`src/rtl/macguffin_pkg.sv`:
```
`default_nettype none
// ============================================================================
// Module   : macguffin_pkg
// Brief    : MacGuffin S-boxes, F mixing function and round-key schedule,
//            shared by the encoder and the decoder.
// Revision : 1.0
// ============================================================================
package macguffin_pkg;

    localparam int BLOCK_W = 64;
    localparam int KEY_W   = 48;
    localparam int WORD_W  = 16;

    typedef enum logic [1:0] {
        ST_IDLE = 2'd0,
        ST_RUN  = 2'd1,
        ST_DONE = 2'd2
    } state_e;

    // Per S-box: two bit positions of a, two of b, two of c; the first listed
    // position becomes bit 0 of the 6-bit S-box index.
    localparam logic [0:7][0:5][3:0] SBOX_SEL = {
        24'h2569BD, 24'h147A8E, 24'h368D0F, 24'hCE124A,
        24'h0A3E6C, 24'h78CF15, 24'h9F5B27, 24'hBD0439
    };

    // 64 two-bit entries per S-box; entry n occupies bits [2n+1:2n].
    localparam logic [0:7][127:0] SBOX_TBL = {
        128'hE4D12FB8_3A6C590E_0F74E2D1_A6CB9538,
        128'hF18E6B34_972DC05A_3D47F28E_C01A69B5,
        128'hA09E63F5_1DC7B428_D709346A_285ECBF1,
        128'h7DE3069A_1285BC4F_D8B56F03_472CE1A9,
        128'h2C417AB6_853FD0E9_EB2C47D1_50FA6398,
        128'hC1AF9268_0D34E75B_AF427C95_61DE0B38,
        128'h4B2EF08D_3C975A61_D0B7491A_E3586CF2,
        128'hD2846FB1_A93E50C7_1FD8A374_C56B0E92
    };

    function automatic logic [WORD_W-1:0] f_mix(
        input logic [WORD_W-1:0] a,
        input logic [WORD_W-1:0] b,
        input logic [WORD_W-1:0] c
    );
        logic [WORD_W-1:0] y;
        logic [0:5][3:0]   sel;
        logic [5:0]        idx;
        logic [1:0]        o;
        y = '0;
        for (int s = 0; s < 8; s++) begin
            sel = SBOX_SEL[3'(s)];
            idx = {c[sel[5]], c[sel[4]], b[sel[3]], b[sel[2]], a[sel[1]], a[sel[0]]};
            o   = SBOX_TBL[3'(s)][{idx, 1'b0} +: 2];
            y   = y | (WORD_W'(o) << (2 * s));
        end
        return y;
    endfunction

    // Round i uses the key rotated left by 3*i bits (mod 48).
    function automatic logic [KEY_W-1:0] round_key(
        input logic [KEY_W-1:0] k,
        input logic [7:0]       rnd
    );
        logic [5:0] sh;
        sh = 6'((10'(rnd) * 10'd3) % 10'd48);
        return (k << sh) | (k >> (6'd48 - sh));
    endfunction

endpackage
`default_nettype wire

```
`src/rtl/macguffin_round_inv.sv`:
```
`default_nettype none
// ============================================================================
// Module   : macguffin_round_inv
// Brief    : One combinational MacGuffin inverse round.
// Revision : 1.0
// ============================================================================
module macguffin_round_inv
    import macguffin_pkg::*;
(
    input  logic [BLOCK_W-1:0] blk_i,
    input  logic [KEY_W-1:0]   subkey_i,
    output logic [BLOCK_W-1:0] blk_o
);

    logic [WORD_W-1:0] w_r0;
    logic [WORD_W-1:0] w_r1;
    logic [WORD_W-1:0] w_r2;
    logic [WORD_W-1:0] w_r3;
    logic [WORD_W-1:0] w_f;

    // Undo the encoder's word rotation, then strip F back off the target word.
    assign w_r0 = blk_i[3*WORD_W +: WORD_W];
    assign w_r1 = blk_i[0*WORD_W +: WORD_W];
    assign w_r2 = blk_i[1*WORD_W +: WORD_W];
    assign w_r3 = blk_i[2*WORD_W +: WORD_W];

    assign w_f = f_mix(w_r1 ^ subkey_i[0*WORD_W +: WORD_W],
                       w_r2 ^ subkey_i[1*WORD_W +: WORD_W],
                       w_r3 ^ subkey_i[2*WORD_W +: WORD_W]);

    assign blk_o = {w_r3, w_r2, w_r1, w_r0 ^ w_f};

endmodule
`default_nettype wire

```
`src/rtl/macguffin_decrypt.sv`:
```
`default_nettype none
// ============================================================================
// Module   : macguffin_decrypt
// Brief    : Iterative MacGuffin block decryptor with AXI-Stream in/out.
// Revision : 1.0
// ============================================================================
module macguffin_decrypt
    import macguffin_pkg::*;
#(
    parameter int ROUNDS           = 32,
    parameter int ROUNDS_PER_CYCLE = 1
) (
    input  logic               clk,
    input  logic               rst,
    input  logic [KEY_W-1:0]   key,
    input  logic [BLOCK_W-1:0] s_axis_tdata,
    input  logic               s_axis_tvalid,
    output logic               s_axis_tready,
    output logic [BLOCK_W-1:0] m_axis_tdata,
    output logic               m_axis_tvalid,
    input  logic               m_axis_tready
);

    localparam int RND_W = $clog2(ROUNDS);

    state_e             state_q, state_d;
    logic [BLOCK_W-1:0] blk_q, blk_d;
    logic [KEY_W-1:0]   key_q, key_d;
    logic [RND_W-1:0]   rnd_q, rnd_d;
    logic               tready_q, tready_d;

    logic [BLOCK_W-1:0] w_chain [ROUNDS_PER_CYCLE+1];

    assign w_chain[0] = blk_q;

    // Stage g of the chain handles round rnd_q - g.
    for (genvar g = 0; g < ROUNDS_PER_CYCLE; g++) begin : g_round
        logic [RND_W-1:0] w_idx;
        logic [KEY_W-1:0] w_subkey;

        assign w_idx    = rnd_q - RND_W'(g);
        assign w_subkey = round_key(key_q, 8'(w_idx));

        macguffin_round_inv u_round (
            .blk_i    (w_chain[g]),
            .subkey_i (w_subkey),
            .blk_o    (w_chain[g+1])
        );
    end

    always_comb begin
        state_d = state_q;
        blk_d   = blk_q;
        key_d   = key_q;
        rnd_d   = rnd_q;
        unique case (state_q)
            ST_IDLE: begin
                if (s_axis_tvalid && tready_q) begin
                    blk_d   = s_axis_tdata;
                    key_d   = key;
                    rnd_d   = RND_W'(ROUNDS - 1);
                    state_d = ST_RUN;
                end
            end
            ST_RUN: begin
                blk_d = w_chain[ROUNDS_PER_CYCLE];
                // Exit is tested before the decrement so rnd never wraps.
                if (rnd_q == RND_W'(ROUNDS_PER_CYCLE - 1)) begin
                    state_d = ST_DONE;
                end else begin
                    rnd_d = rnd_q - RND_W'(ROUNDS_PER_CYCLE);
                end
            end
            ST_DONE: begin
                if (m_axis_tready) begin
                    state_d = ST_IDLE;
                end
            end
            default: state_d = ST_IDLE;
        endcase
        tready_d = (state_d == ST_IDLE);
    end

    always_ff @(posedge clk or posedge rst) begin
        if (rst) begin
            state_q  <= ST_IDLE;
            blk_q    <= '0;
            key_q    <= '0;
            rnd_q    <= '0;
            tready_q <= 1'b0;
        end else begin
            state_q  <= state_d;
            blk_q    <= blk_d;
            key_q    <= key_d;
            rnd_q    <= rnd_d;
            tready_q <= tready_d;
        end
    end

    assign s_axis_tready = tready_q;
    assign m_axis_tvalid = (state_q == ST_DONE);
    assign m_axis_tdata  = blk_q;

endmodule
`default_nettype wire

```
`config.mk`:
```
export PLATFORM = ihp-sg13g2
export DESIGN_NAME = macguffin_decrypt
export DESIGN_NICKNAME = d
export VERILOG_FILES = /design/src/rtl/macguffin_pkg.sv /design/src/rtl/macguffin_round_inv.sv /design/src/rtl/macguffin_decrypt.sv
export SDC_FILE = /design/constraint.sdc
export NUM_CORES = 1
export LEC_CHECK = 0
export BUFFER_PORTS_ARGS = -buffer_cell sg13g2_buf_2
export CAP_MARGIN = 20
export CORE_MARGIN = 20
export CORE_UTILIZATION = 25
export DETAILED_ROUTE_END_ITERATION = 8
export PLACE_DENSITY_LB_ADDON = 0.15
export SLEW_MARGIN = 5
export SYNTH_ARGS = -nofsm -noshare
export SYNTH_HDL_FRONTEND = slang
export SYNTH_SLANG_ARGS = --single-unit
export TNS_END_PERCENT = 50
```
`constraint.sdc`:
```
create_clock -name clk -period 2.93 [get_ports clk]
set_input_delay 0 -clock clk [delete_from_list [all_inputs] [get_ports clk]]
set_output_delay 0 -clock clk [all_outputs]
set_load 0.05 [all_outputs]
```
# After elaboration in Yosys (flattened, before gate mapping)
# Cells that the tools add are included.
dict set report classes {
  add_sub_neg 2
  n_mul 1
  n_div 1
  magnitude_cmp 0
  eq_ne 4
  n_shift 6
  mux 9
  bitwise_logic 8
  n_reduce_logical 8
}
# op n
set op_table {}
lappend op_table {{variable part select 128 x 8 -> 2 bit, first input constant} 4}
lappend op_table {{case mux 64 bit (2 select lines)} 1}
lappend op_table {{2-to-1 mux 64 bit} 1}
lappend op_table {{bitwise OR 48 bit} 1}
lappend op_table {{left shift 48 x 6 -> 48 bit} 1}
lappend op_table {{>> shifter 48 x 6 -> 48 bit} 1}
lappend op_table {{XOR 16 bit} 2}
lappend op_table {{XOR 15 bit} 1}
lappend op_table {{XOR 14 bit} 1}
lappend op_table {{modulo 7 x 6 -> 10 bit, second input constant} 1}
lappend op_table {{2-to-1 mux 5 bit} 2}
lappend op_table {{case mux 5 bit (2 select lines)} 1}
lappend op_table {{bitwise OR 8 x 6 -> 8 bit} 1}
lappend op_table {{bitwise OR 8 bit} 1}
lappend op_table {{multiplier 5 x 2 -> 7 bit, second input constant} 1}
lappend op_table {{2-to-1 mux 2 bit} 3}
lappend op_table {{case mux 2 bit (3 select lines)} 1}
lappend op_table {{subtractor 6 bit, first input constant} 1}
lappend op_table {{zero test 5 bit} 1}
lappend op_table {{subtractor 5 x 1 -> 5 bit, second input constant} 1}
lappend op_table {{zero test 2 bit} 2}
lappend op_table {{!= test 2 bit, second input constant} 2}
lappend op_table {{bitwise OR 2 x 4 -> 4 bit} 1}
lappend op_table {{AND reduction 2 bit} 2}
lappend op_table {{5 further kinds} 5}
dict set report totals {
  ff_bits 120
  latchBits 0
  mem_bits_rw 0
  mem_bits_ro 0
  input_bits 116
  out_inout_bits 66
  elab_cells 44
  n_memories 0
}

# Depth between registers and ports, before layout
# Gate-level depths: netlist (run 1).
dict set report depth {
  ltp_word 12
  depth_mapped 20
  ltp_nobuf 12
}

# Hierarchy
# Synthesis (run 1) repeated with hierarchy kept, for this count alone.
dict set report hier_totals {
  hier_cells 1647
  area_unflattened_um2 24989.1
}
# module n_inst cells_per_inst area_per_inst_um2 seq_area_each_um2
set modules_own_cells {}
lappend modules_own_cells {macguffin_decrypt 1 1334 21808.7 5878.7}
lappend modules_own_cells {macguffin_round_inv 1 313 3180.4 0.0}

# Worst setup path before layout (run 1)
# OpenSTA, ideal clock, no wires.
dict set report synth_path {
  path_type {reg-to-reg}
  start {register rnd_q[1]}
  end {register blk_q[6], in the netlist m_axis_tdata[6]}
  setup_time_ns 0.122
  arrival_ns 2.146
  required_time_ns 2.808
  path_slack_ns 0.661
  path_stages_with_launch 20
  n_path_buf 8
  synth_period_minus_slack_ns 2.269
  path_cell_list {dfrbpq_1 > buf_8 > buf_16 > buf_16 > buf_16 > buf_16 > buf_16 > nor2b_2 > buf_8 > a21oi_1 > mux4_1 > a221oi_1 > xnor2_1 > buf_4 > nor3_1 > a221oi_1 > nand4_1 > a221oi_1 > xor2_1 > o21ai_1}
}
dict set report synth_via {
  elab_chain_len 10
  elab_cells_between_ends 13
  classes_between {add/sub (1); mul (1); div (1); shift (3); mux (1); bitwise (6)}
}
# item line
set synth_lines {}
lappend synth_lines {{start: declaration} macguffin_decrypt.sv:29} ;# logic [RND_W-1:0] rnd_q, rnd_d;
lappend synth_lines {{start signal: assignment} macguffin_decrypt.sv:95} ;# rnd_q <= rnd_d;
lappend synth_lines {{multiplier 5 x 2 -> 7 bit *} macguffin_pkg.sv:64} ;# sh = 6'((10'(rnd) * 10'd3) % 10'd48);
lappend synth_lines {{modulo 7 x 6 -> 10 bit *} macguffin_pkg.sv:64}
lappend synth_lines {{subtractor 6 bit} macguffin_pkg.sv:65} ;# return (k << sh) | (k >> (6'd48 - sh));
lappend synth_lines {{>> shifter 48 x 6 -> 48 bit} macguffin_pkg.sv:65}
lappend synth_lines {{bitwise OR 48 bit *} macguffin_pkg.sv:65}
lappend synth_lines {{XOR 15 bit (tied with other cells)} macguffin_round_inv.sv:27} ;# assign w_f = f_mix(w_r1 ^ subkey_i[0*WORD_W +: WORD_W],
lappend synth_lines {{variable part select 128 x 8 -> 2 bit *} macguffin_pkg.sv:52} ;# o = SBOX_TBL[3'(s)][{idx, 1'b0} +: 2];
lappend synth_lines {{bitwise OR 8 bit *} macguffin_pkg.sv:53} ;# y = y | (WORD_W'(o) << (2 * s));
lappend synth_lines {{XOR 16 bit *} macguffin_round_inv.sv:31} ;# assign blk_o = {w_r3, w_r2, w_r1, w_r0 ^ w_f};
lappend synth_lines {{case mux 64 bit (2 select lines) *} macguffin_decrypt.sv:56} ;# unique case (state_q)
lappend synth_lines {{end signal: assignment} macguffin_decrypt.sv:93} ;# blk_q <= blk_d;
lappend synth_lines {{end: declaration} macguffin_decrypt.sv:27} ;# logic [BLOCK_W-1:0] blk_q, blk_d;
# Every way passes the cells marked *; elsewhere a longest branch is shown, timed or not.
# A chain may end at the register's enable or synchronous reset.

# Worst setup path in the final report (run 1)
dict set report layout_path {
  start {register rnd_q[1]}
  end {register blk_q[2], in the netlist m_axis_tdata[2]}
}
dict set report layout_via {
  elab_chain_len 12
  elab_cells_between_ends 15
  classes_between {add/sub (1); mul (1); div (1); shift (3); mux (1); bitwise (8)}
}
# item line
set layout_lines {}
lappend layout_lines {{multiplier 5 x 2 -> 7 bit *} macguffin_pkg.sv:64}
lappend layout_lines {{modulo 7 x 6 -> 10 bit *} macguffin_pkg.sv:64}
lappend layout_lines {{subtractor 6 bit} macguffin_pkg.sv:65}
lappend layout_lines {{>> shifter 48 x 6 -> 48 bit} macguffin_pkg.sv:65}
lappend layout_lines {{bitwise OR 48 bit *} macguffin_pkg.sv:65}
lappend layout_lines {{XOR 15 bit (tied with other cells)} macguffin_round_inv.sv:27}
lappend layout_lines {{variable part select 128 x 8 -> 2 bit *} macguffin_pkg.sv:52}
lappend layout_lines {{bitwise OR 2 x 4 -> 4 bit *} macguffin_pkg.sv:53}
lappend layout_lines {{bitwise OR 8 x 6 -> 8 bit *} macguffin_pkg.sv:53}
lappend layout_lines {{bitwise OR 8 bit *} macguffin_pkg.sv:53}
lappend layout_lines {{XOR 16 bit *} macguffin_round_inv.sv:31}
lappend layout_lines {{case mux 64 bit (2 select lines) *} macguffin_decrypt.sv:56}
# Marked as above.

==> reports/results.ini, run 1 <==
[outcome]
status = finished with violations
violations = fanout limit

[critical_path]
crit_path_end_kind = register
max_stage_delay_ns = 0.24
worstPathArrival_ns = 2.94
cp_max_fo = 8
cp_data_required_time_ns = 3.10
crit_family = compound AO/OA/AOI/OAI gates
cp_num_buf_inv = 6
cp-start-kind = register
critical_path_class = reg2reg
crit_chain = buf_4, buf_8, buf_2, mux2_2, mux2_1, mux2_1, a221oi_1, a22oi_1, o21ai_1, buf_2, buf_1, a21oi_1, a22oi_1, and4_1, nand3_1, buf_4, or3_1, and3_1
cpMaxStageDelayCell = a221oi_1
r2r_start = rnd_q[1]
startpoint = rnd_q[1]
reg2reg_depth = 18
cp_num_cells = 18

[hold_path]
holdPathStages = 5
hp-start = s_axis_tdata[5]
hp-class = in2reg

[sta]
clock_skew_ns = 0.06502
rsz0062_at_grt = true
min_period_ns = 2.769
period_share = 0.9452
drv_slew = 0
fmax_ghz = 0.3611
worst_slew_pin_slew_ns = 0.5980
slew_headroom = 0.7615
drv_fanout = 1
finalSetupViolCount = 0
hold_violations = 0
setup_tns_ns = 0

[synthesis]
ys_ff_latch = 120
synthSimpleGateAreaFrac = 0.2157
yosysUniqueCellTypes = 39
synthXorXnorAreaFrac = 0.02121
syn-num-nets = 1791
seq_area_frac_synth = 0.2386
synth_area_mm2 = 0.02464
synthFlopType = dfrbpq_1
synth_comb_area_leader = multiplexers
synth_cells = 1675
syn_area_per_cell_um2 = 14.71
muxShareOfSynthArea = 0.2162
synth_warnings = 1
synth_compound_area_frac = 0.1670

[clocking]
htree_levels = 5
cts_made_buffers = 49
cts_max_path_buffers = 3
cts.sinks = 120
cts_tree = built
clock_latency_ns = 0.35
clk_transition_reported_paths_ns = 0.02
root_buffer = buf_16

[die]
die-area_mm2 = 0.1253
pin_count = 182
fp-row-count = 82
start_util = 0.2536
core-area_mm2 = 0.09715
die_width_um = 353.9
die_y_um = 353.9
taps = 0

[drt]
wirelength_um = 85740
drtPass1Iterations = 4
post_drt_wl_per_cell_um = 38.69
num_vias = 15016
drc = 0
drt_iter0_markers = 1005
ant_nets = 0
routed_via_density = 6.776

[global_routing]
antenna_found_initial = 0
grt_use_total = 0.08639
grt-ovfl-total = 0
grt_max_degree = 17
grt_pass1_vias = 15160
grt_pass1_wl_um = 121300

[layout]
fin_area_mm2 = 0.03168
antenna_cells = 0
syn2layout_area_growth_pct = 28.57
finalNetCount = 2326
drive_gt1_frac = 0.1868

[place]
post_dp_cell_area_mm2 = 0.02608
io_buffers = 181
globalplace.congestion = 0.5807
dp_hpwl_um = 69810

[run]
maxCapViolations = 0

==> worst reg2reg max path: cells and delay by family (launching register included) <==
family          cells  stage delay (ns)
mux                 3             0.51
compound gates      5             0.76
flops               1             0.19
buf+inv             6             0.65
simple gates        4             0.48
==> metrics by stage <==
stage	std cells	util	hold slack, ns	worst slack [ns]
after global routing	2216	0.3260	0.00008665	-0.1627
after floorplan	1675	-	0.09557	0.6614
after detailed placement	1944	0.2685	0.1730	0.06261
after global placement	1944	0.2685	0.1701	0.02546
final	2216	0.3260	0.1055	0.1606
after CTS	2113	0.3106	0.006470	0.08198
==> placed cells by master (no fill, tap or decap), types with 27 or more instances in the layout <==
cell type,Yosys,final
nand4_1,31,31
a22oi_1,56,56
mux2_1,176,169
a21oi_1,99,96
nand2_1,113,111
nor3_1,44,37
nand3_1,70,70
o21ai_1,139,139
buf_16,10,51
xnor2_1,27,27
nand2b_1,29,28
dlygate4sd3_1,0,141
inv_1,60,68
nor2_1,110,108
dfrbpq_1,120,117
buf_1,119,291
a221oi_1,75,75
mux4_1,56,56
and2_1,56,53
buf_2,52,261
buf_8,34,27
==> area by class of cell <==
type,instances,area (µm²)
Clock buffer,49,2223
Clock inverter,8,43.55
Fill cell,6524,65480
Inverter,63,355.6
Multi-Input combinational cell,1240,15460
Sequential cell,120,5884
Timing Repair Buffer,736,7713
==> final timing paths <==
| path | to | slack (ns) |
|---|---|---|
| setup / recovery | m_axis_tdata[2] | 0.16 |
| hold / removal | m_axis_tdata[5] | 0.11 |
| setup reg to reg | m_axis_tdata[2] | 0.16 |
| hold reg to reg | m_axis_tdata[8] | 0.31 |
| max in group asynchronous | m_axis_tdata[5] | 1.63 |
| min in group asynchronous | m_axis_tdata[30] | 0.43 |
==> kinds of logic (layout without fill, tap and decap cells) <==
group | Yosys count | count (layout)
simple gates | 583 | 583
compound gates | 389 | 389
buf+inv | 315 | 856
mux | 232 | 232
flops | 120 | 120
xor+xnor | 36 | 36
==> flip-flops by register name, summed over array words and instances, names as in the netlist <==
name	flops
state_q	2
key_q	48
s_axis_tready	1
rnd_q	5
m_axis_tdata	64
==> cell usage after synthesis (34+ instances only) <==
library cell	count	area, µm²
a21oi_1	99	898.1
a221oi_1	75	1089
a22oi_1	56	607.5
and2_1	56	508.0
buf_1	119	863.7
buf_2	52	471.7
buf_4	37	537.1
buf_8	34	802.0
dfrbpq_1	120	5879
inv_1	60	326.6
mux2_1	176	3193
mux4_1	56	2134
nand2_1	113	820.1
nand3_1	70	635.0
nor2_1	110	798.3
nor3_1	44	399.2
o21ai_1	139	1261
==> timing repair <==
| item | CTS | global route |
|---|---|---|
| hold endpoints to repair | 113 | 28 |
| hold buffers | 112 | 29 |
| setup buffers | 0 | 74 |
| setup endpoints to repair | 0 | 8 |
| gates resized for setup | 0 | 92 |
==> routing by layer <==
metal | global-route usage | up-vias | share of wire | routed length (µm)
Metal1 | - | 7281 | - | -
Metal3 | 0.1463 | 523 | 0.47 | 39910
Metal5 | 0 | - | 0.0010 | 88
Metal4 | 0.001440 | 11 | 0.042 | 3626
Metal2 | 0.2030 | 7201 | 0.49 | 42120
Power of run 1 is not shown: default switching activity piles up to over one toggle a cycle in this logic, so the estimate is an artifact.
==> run 2, diff against run 1 <==
- PLACE_DENSITY_LB_ADDON: 0.15 -> default
- clock period: 2.93 -> 3.2 ns (I/O delays scaled with it)
==> run 2 against run 1 <==
  * The flow still finishes with violations (fanout limit)
  * Sequential share of layout area increased by 1.5 points
  * Cell area decreased by 7.5%
  * Core utilization decreased by 2.4 points
  * First-iteration DRC count increased by 22%
  * Worst hold slack got worse by 0.024 ns
  * Global-route usage decreased by 0.81 points
  * Via count decreased by 0.81%
  * Setup slack got worse by 0.074 ns
  * Clock-buffer cell count unchanged
  * Critical path depth decreased by 4
  * Critical path type unchanged
==> reports/results.ini, run 2 (same netlist as run 1, synthesis figures left out) <==
[clocking]
clock_latency_ns = 0.31  ; was 0.35 ns
htree_levels = 5  ; unchanged
root_buffer = buf_16  ; unchanged
clk_transition_reported_paths_ns = 0.02  ; about the same
cts_max_path_buffers = 3  ; unchanged
cts_made_buffers = 49  ; unchanged
cts_tree = built  ; unchanged
cts.sinks = 120  ; unchanged

[sta]
drv_slew = 0  ; unchanged
rsz0062_at_grt = true  ; unchanged
hold_violations = 0  ; unchanged
fmax_ghz = 0.3211  ; was 0.3611 GHz
setup_tns_ns = 0  ; unchanged
finalSetupViolCount = 0  ; unchanged
hold-worst-slack_ns = 0.08193  ; was 0.1055 ns
clock_skew_ns = 0.01754  ; was 0.06502 ns
drv_fanout = 1  ; unchanged
worst_slew_pin_slew_ns = 0.6083  ; was 0.5980 ns
slew_headroom = 0.7574  ; was 0.7615
min_period_ns = 3.114  ; was 2.769 ns
period_share = 0.9731  ; was 0.9452

[layout]
drive_gt1_frac = 0.1378  ; was 0.1868
final_util = 0.3017  ; was 0.3260
layout_commonest_cell = buf_1  ; unchanged
layout_common_cells = 242 x buf_1, 208 x buf_2, 176 x mux2_1  ; was 291 x buf_1, 261 x buf_2, 169 x mux2_1
antenna_cells = 0  ; unchanged
largest_reg_flops = 64  ; unchanged
fin_area_mm2 = 0.02932  ; was 0.03168 mm²
finalNetCount = 2156  ; was 2,326
syn2layout_area_growth_pct = 18.99  ; was 28.57%

[drt]
drtPass1Iterations = 5  ; was 4
drt_iter0_markers = 1229  ; was 1,005
num_vias = 14895  ; was 15,016
ant_nets = 0  ; unchanged
drc = 0  ; unchanged
metal2_length_um = 34260  ; was 42,120 µm
routed_via_density = 7.280  ; was 6.776
dr_wl_metal4_um = 6085  ; was 3626 µm
post_drt_wl_per_cell_um = 37.94  ; was 38.69 µm
wirelength_um = 77620  ; was 85,740 µm
wl_metal3_um = 37050  ; was 39,910 µm

[die]
taps = 0  ; unchanged
die_y_um = 353.9  ; unchanged
core-area_mm2 = 0.09715  ; unchanged
die-area_mm2 = 0.1253  ; unchanged
fp-row-count = 82  ; unchanged
start_util = 0.2536  ; unchanged
pin_count = 182  ; unchanged
die_width_um = 353.9  ; unchanged

[critical_path]
critical_path_class = reg2reg  ; unchanged
cp-start-kind = register  ; unchanged
worstPathArrival_ns = 3.27  ; was 2.94 ns
r2r_end = m_axis_tdata[0]  ; was m_axis_tdata[2]
cpMaxStageDelayCell = nor2b_1  ; was a221oi_1
crit_path_end_kind = register  ; unchanged
reg2reg_slack_ns = 0.09  ; was 0.16 ns
reg2reg_depth = 14  ; was 18
r2r_start = rnd_q[1]  ; unchanged
max_stage_delay_ns = 0.41  ; was 0.24 ns
cp_max_fo = 8  ; unchanged
cp_data_required_time_ns = 3.36  ; was 3.10 ns
crit_chain = nor2b_1, xnor2_1, buf_1, mux4_1, a221oi_1, o21ai_1, a22oi_1, xnor2_1, buf_1, nand3_1, a21oi_1, o21ai_1, and4_1, nor4_1  ; was buf_4, buf_8, buf_2, mux2_2, mux2_1, mux2_1, a221oi_1, a22oi_1, o21ai_1, buf_2, buf_1, a21oi_1, a22oi_1, and4_1, nand3_1, buf_4, or3_1, and3_1

[place]
post_dp_cell_area_mm2 = 0.02506  ; was 0.02608 mm²
io_buffers = 181  ; unchanged
globalplace.congestion = 0.6247  ; was 0.5807
dp_hpwl_um = 62830  ; was 69,810 µm

[hold_path]
hold_end = m_axis_tdata[5]  ; unchanged
hp-class = in2reg  ; unchanged
holdPathStages = 5  ; unchanged
hp-start = s_axis_tdata[5]  ; unchanged

[run]
maxCapViolations = 0  ; unchanged

[global_routing]
grt_pass1_wl_um = 111600  ; was 121,300 µm
grt_use_total = 0.07825  ; was 0.08639
antenna_found_initial = 0  ; unchanged
grt_max_degree = 17  ; unchanged
grt_pass1_vias = 14309  ; was 15,160
grt-ovfl-total = 0  ; unchanged

[outcome]
violations = fanout limit  ; unchanged
status = finished with violations  ; unchanged

run 2: final cells by class:
class	count	area (µm²)
inverters	63	352.0
repair buffers	566	5539
multi-input cells	1240	15280
flip-flops and latches	120	5879
fillers	6499	67840
clock buffers	49	2223
clock inverters	8	43.55
run 2: how the worst max path moves through the flow:
stage | start | to | slack (ns) | depth (start not counted)
after CTS | rnd_q[1] | m_axis_tdata[7] | 0.009 | 16
after global routing | rnd_q[1] | m_axis_tdata[0] | -0.08 | 14
after global placement | rnd_q[1] | m_axis_tdata[7] | 0.08 | 16
after detailed placement | rnd_q[1] | m_axis_tdata[7] | -0.007 | 16
final | rnd_q[1] | m_axis_tdata[0] | 0.09 | 14
after floorplan | rnd_q[1] | m_axis_tdata[6] | 0.93 | 19
run 2: per-layer routing:
layer | GRT usage | vias to the layer above | share of wire
Metal4 | 0.004854 | 29 | 0.078
Metal5 | 0 | - | 0.0029
Metal2 | 0.1780 | 7011 | 0.44
Metal3 | 0.1344 | 922 | 0.48
Metal1 | - | 6933 | -
run 2: metrics by stage:
stage | cells | setup WS (ns)
2_1_floorplan | 1675 | 0.9314
3_3_place_gp | 1859 | 0.08144
3_5_place_dp | 1860 | -0.006592
4_1_cts | 2027 | 0.008509
5_1_grt | 2046 | -0.08418
6_report | 2046 | 0.08614
run 2: worst max-delay path: cells and delay by family, from the launching register on:
kind                      cells  cell delay, ns
xor gates and xnor gates      2            0.42
AOI/OAI and AO/OA             5            0.74
buffers and inverters         2            0.46
DFF                           1            0.26
muxes                         1            0.31
and+or+nand+nor               4            0.79
run 2: timing repair:
| action | CTS | global route |
|---|---|---|
| pin swaps | 1 | 10 |
| gates cloned | 0 | 0 |
| endpoints found under the setup margin | 1 | 8 |
| resized for setup | 0 | 3 |
| setup buffers | 0 | 17 |
| endpoints found under the hold margin | 111 | 2 |
| hold buffers | 110 | 2 |
Power of run 2 is left out for the same reason.
==> run 3, diff against run 2 <==
- CORE_ASPECT_RATIO: default -> 1.75
- MAX_ROUTING_LAYER: default -> Metal4
==> run 3 against run 2 <==
  * Fmax down 1.1%
  * The run still ends with fanout limit unresolved
  * Register-to-register slack worse by 0.03 ns
  * Via count increased by 6.4%
==> reports/results.ini, run 3 (same netlist as run 1, synthesis figures left out) <==
[sta]
period_share = 0.9837  ; was 0.9731
worst_slew_pin_slew_ns = 0.5683  ; was 0.6083 ns
clock_skew_ns = 0.008517  ; was 0.01754 ns
setup_tns_ns = 0  ; unchanged
fmax_ghz = 0.3177  ; was 0.3211 GHz
hold-worst-slack_ns = 0.02165  ; was 0.08193 ns
hold_violations = 0  ; unchanged
drv_fanout = 1  ; unchanged
slew_headroom = 0.7733  ; was 0.7574
min_period_ns = 3.148  ; was 3.114 ns
drv_slew = 0  ; unchanged
finalSetupViolCount = 0  ; unchanged

[layout]
antenna_cells = 0  ; unchanged
layout_common_cells = 251 x buf_1, 224 x buf_2, 175 x mux2_1  ; was 242 x buf_1, 208 x buf_2, 176 x mux2_1
layout_commonest_cell = buf_1  ; unchanged
final_util = 0.3017  ; about the same
syn2layout_area_growth_pct = 19.63  ; was 18.99%
finalNetCount = 2177  ; was 2,156
drive_gt1_frac = 0.1480  ; was 0.1378
fin_area_mm2 = 0.02947  ; was 0.02932 mm²
largest_reg_flops = 64  ; unchanged

[drt]
drt_iter0_markers = 1758  ; was 1,229
routed_via_density = 7.668  ; was 7.280
num_vias = 15849  ; was 14,895
ant_nets = 0  ; unchanged
post_drt_wl_per_cell_um = 39.64  ; was 37.94 µm
drc = 0  ; unchanged
drtPass1Iterations = 5  ; unchanged
wirelength_um = 81930  ; was 77,620 µm

[die]
pin_count = 182  ; unchanged
die_y_um = 455.3  ; was 353.9 µm
die_width_um = 277.3  ; was 353.9 µm
core-area_mm2 = 0.09770  ; was 0.09715 mm²
start_util = 0.2522  ; was 0.2536
fp-row-count = 109  ; was 82
die-area_mm2 = 0.1263  ; was 0.1253 mm²
taps = 0  ; unchanged

[critical_path]
crit_path_end_kind = register  ; unchanged
startpoint = rnd_q[1]  ; unchanged
r2r_end = m_axis_tdata[5]  ; was m_axis_tdata[0]
cp_max_fo = 8  ; unchanged
critical_path_class = reg2reg  ; unchanged
cp_data_required_time_ns = 3.38  ; was 3.36 ns
cp-endpoint = m_axis_tdata[5]  ; was m_axis_tdata[0]
cp-start-kind = register  ; unchanged
worstPathArrival_ns = 3.33  ; was 3.27 ns
reg2reg_depth = 15  ; was 14
reg2reg_slack_ns = 0.05  ; was 0.09 ns
r2r_start = rnd_q[1]  ; unchanged

[run]
maxCapViolations = 0  ; unchanged

[global_routing]
grt_use_total = 0.1130  ; was 0.07825
grt-ovfl-total = 0  ; unchanged
grt_max_degree = 17  ; unchanged
grt_pass1_wl_um = 116400  ; was 111,600 µm
antenna_found_initial = 0  ; unchanged
grt_pass1_vias = 14685  ; was 14,309

[clocking]
cts_tree = built  ; unchanged
cts.sinks = 120  ; unchanged
root_buffer = buf_16  ; unchanged
clk_transition_reported_paths_ns = 0.02  ; about the same
htree_levels = 5  ; unchanged
cts_max_path_buffers = 3  ; unchanged
cts_made_buffers = 49  ; unchanged
clock_latency_ns = 0.30  ; was 0.31 ns

[place]
post_dp_cell_area_mm2 = 0.02509  ; was 0.02506 mm²
globalplace.congestion = 0.8445  ; was 0.6247
io_buffers = 181  ; unchanged
dp_hpwl_um = 65300  ; was 62,830 µm

[outcome]
status = finished with violations  ; unchanged
violations = fanout limit  ; unchanged

[hold_path]
hp-class = in2reg  ; unchanged

## run 3: area by class of cell
| type | instances | area [µm²] |
|---|---|---|
| Timing Repair Buffer | 587 | 5679 |
| Inverter | 63 | 352.0 |
| Fill cell | 6458 | 68220 |
| Clock inverter | 8 | 43.55 |
| Sequential cell | 120 | 5879 |
| Clock buffer | 49 | 2223 |
| Multi-Input combinational cell | 1240 | 15300 |
## run 3: routing by layer
metal	track usage	wire, µm	up-vias
Metal4	0.01968	12420	0
Metal1	-	-	6977
Metal5	-	0	-
Metal2	0.2061	36370	7469
Metal3	0.1132	33140	1403
## run 3: stage by stage
step                worst slack (ns)  instances
floorplan                     0.9314       1675
global placement              0.1657       1860
detailed placement           0.02627       1860
CTS                          0.02428       2022
global route                -0.08019       2067
finish                       0.05217       2067
## run 3: how the worst min path moves through the flow
stage / start / endpoint / slack, ns / cells after the start
final: s_axis_tdata[40] / m_axis_tdata[40] / 0.02 / 5
after global routing: s_axis_tdata[3] / m_axis_tdata[3] / 0.03 / 4
after CTS: s_axis_tdata[3] / m_axis_tdata[3] / 0.0006 / 4
after detailed placement: key[29] / key_q[29] / 0.18 / 3
after global placement: key[38] / key_q[38] / 0.18 / 3
after floorplan: key[23] / key_q[23] / 0.1 / 2
## run 3: worst max-delay path, stage by stage, from the launching register on
cell	delay, ns
dfrbpq_1	0.23
buf_2	0.20
buf_4	0.18
buf_2	0.16
mux4_1	0.33
mux4_1	0.29
a221oi_1	0.30
mux2_2	0.21
xnor2_1	0.11
buf_2	0.13
buf_1	0.15
nor2_1	0.09
a22oi_1	0.11
nand4_1	0.23
a22oi_1	0.12
and4_1	0.17
## run 3: timing repair
| item | in CTS | in global routing |
|---|---|---|
| hold buffers | 105 | 0 |
| endpoints found under the hold margin | 106 | 0 |
| endpoints found under the setup margin | 0 | 8 |
| gates resized for setup | 0 | 14 |
| setup buffers | 0 | 45 |
Power of run 3 is left out for the same reason.
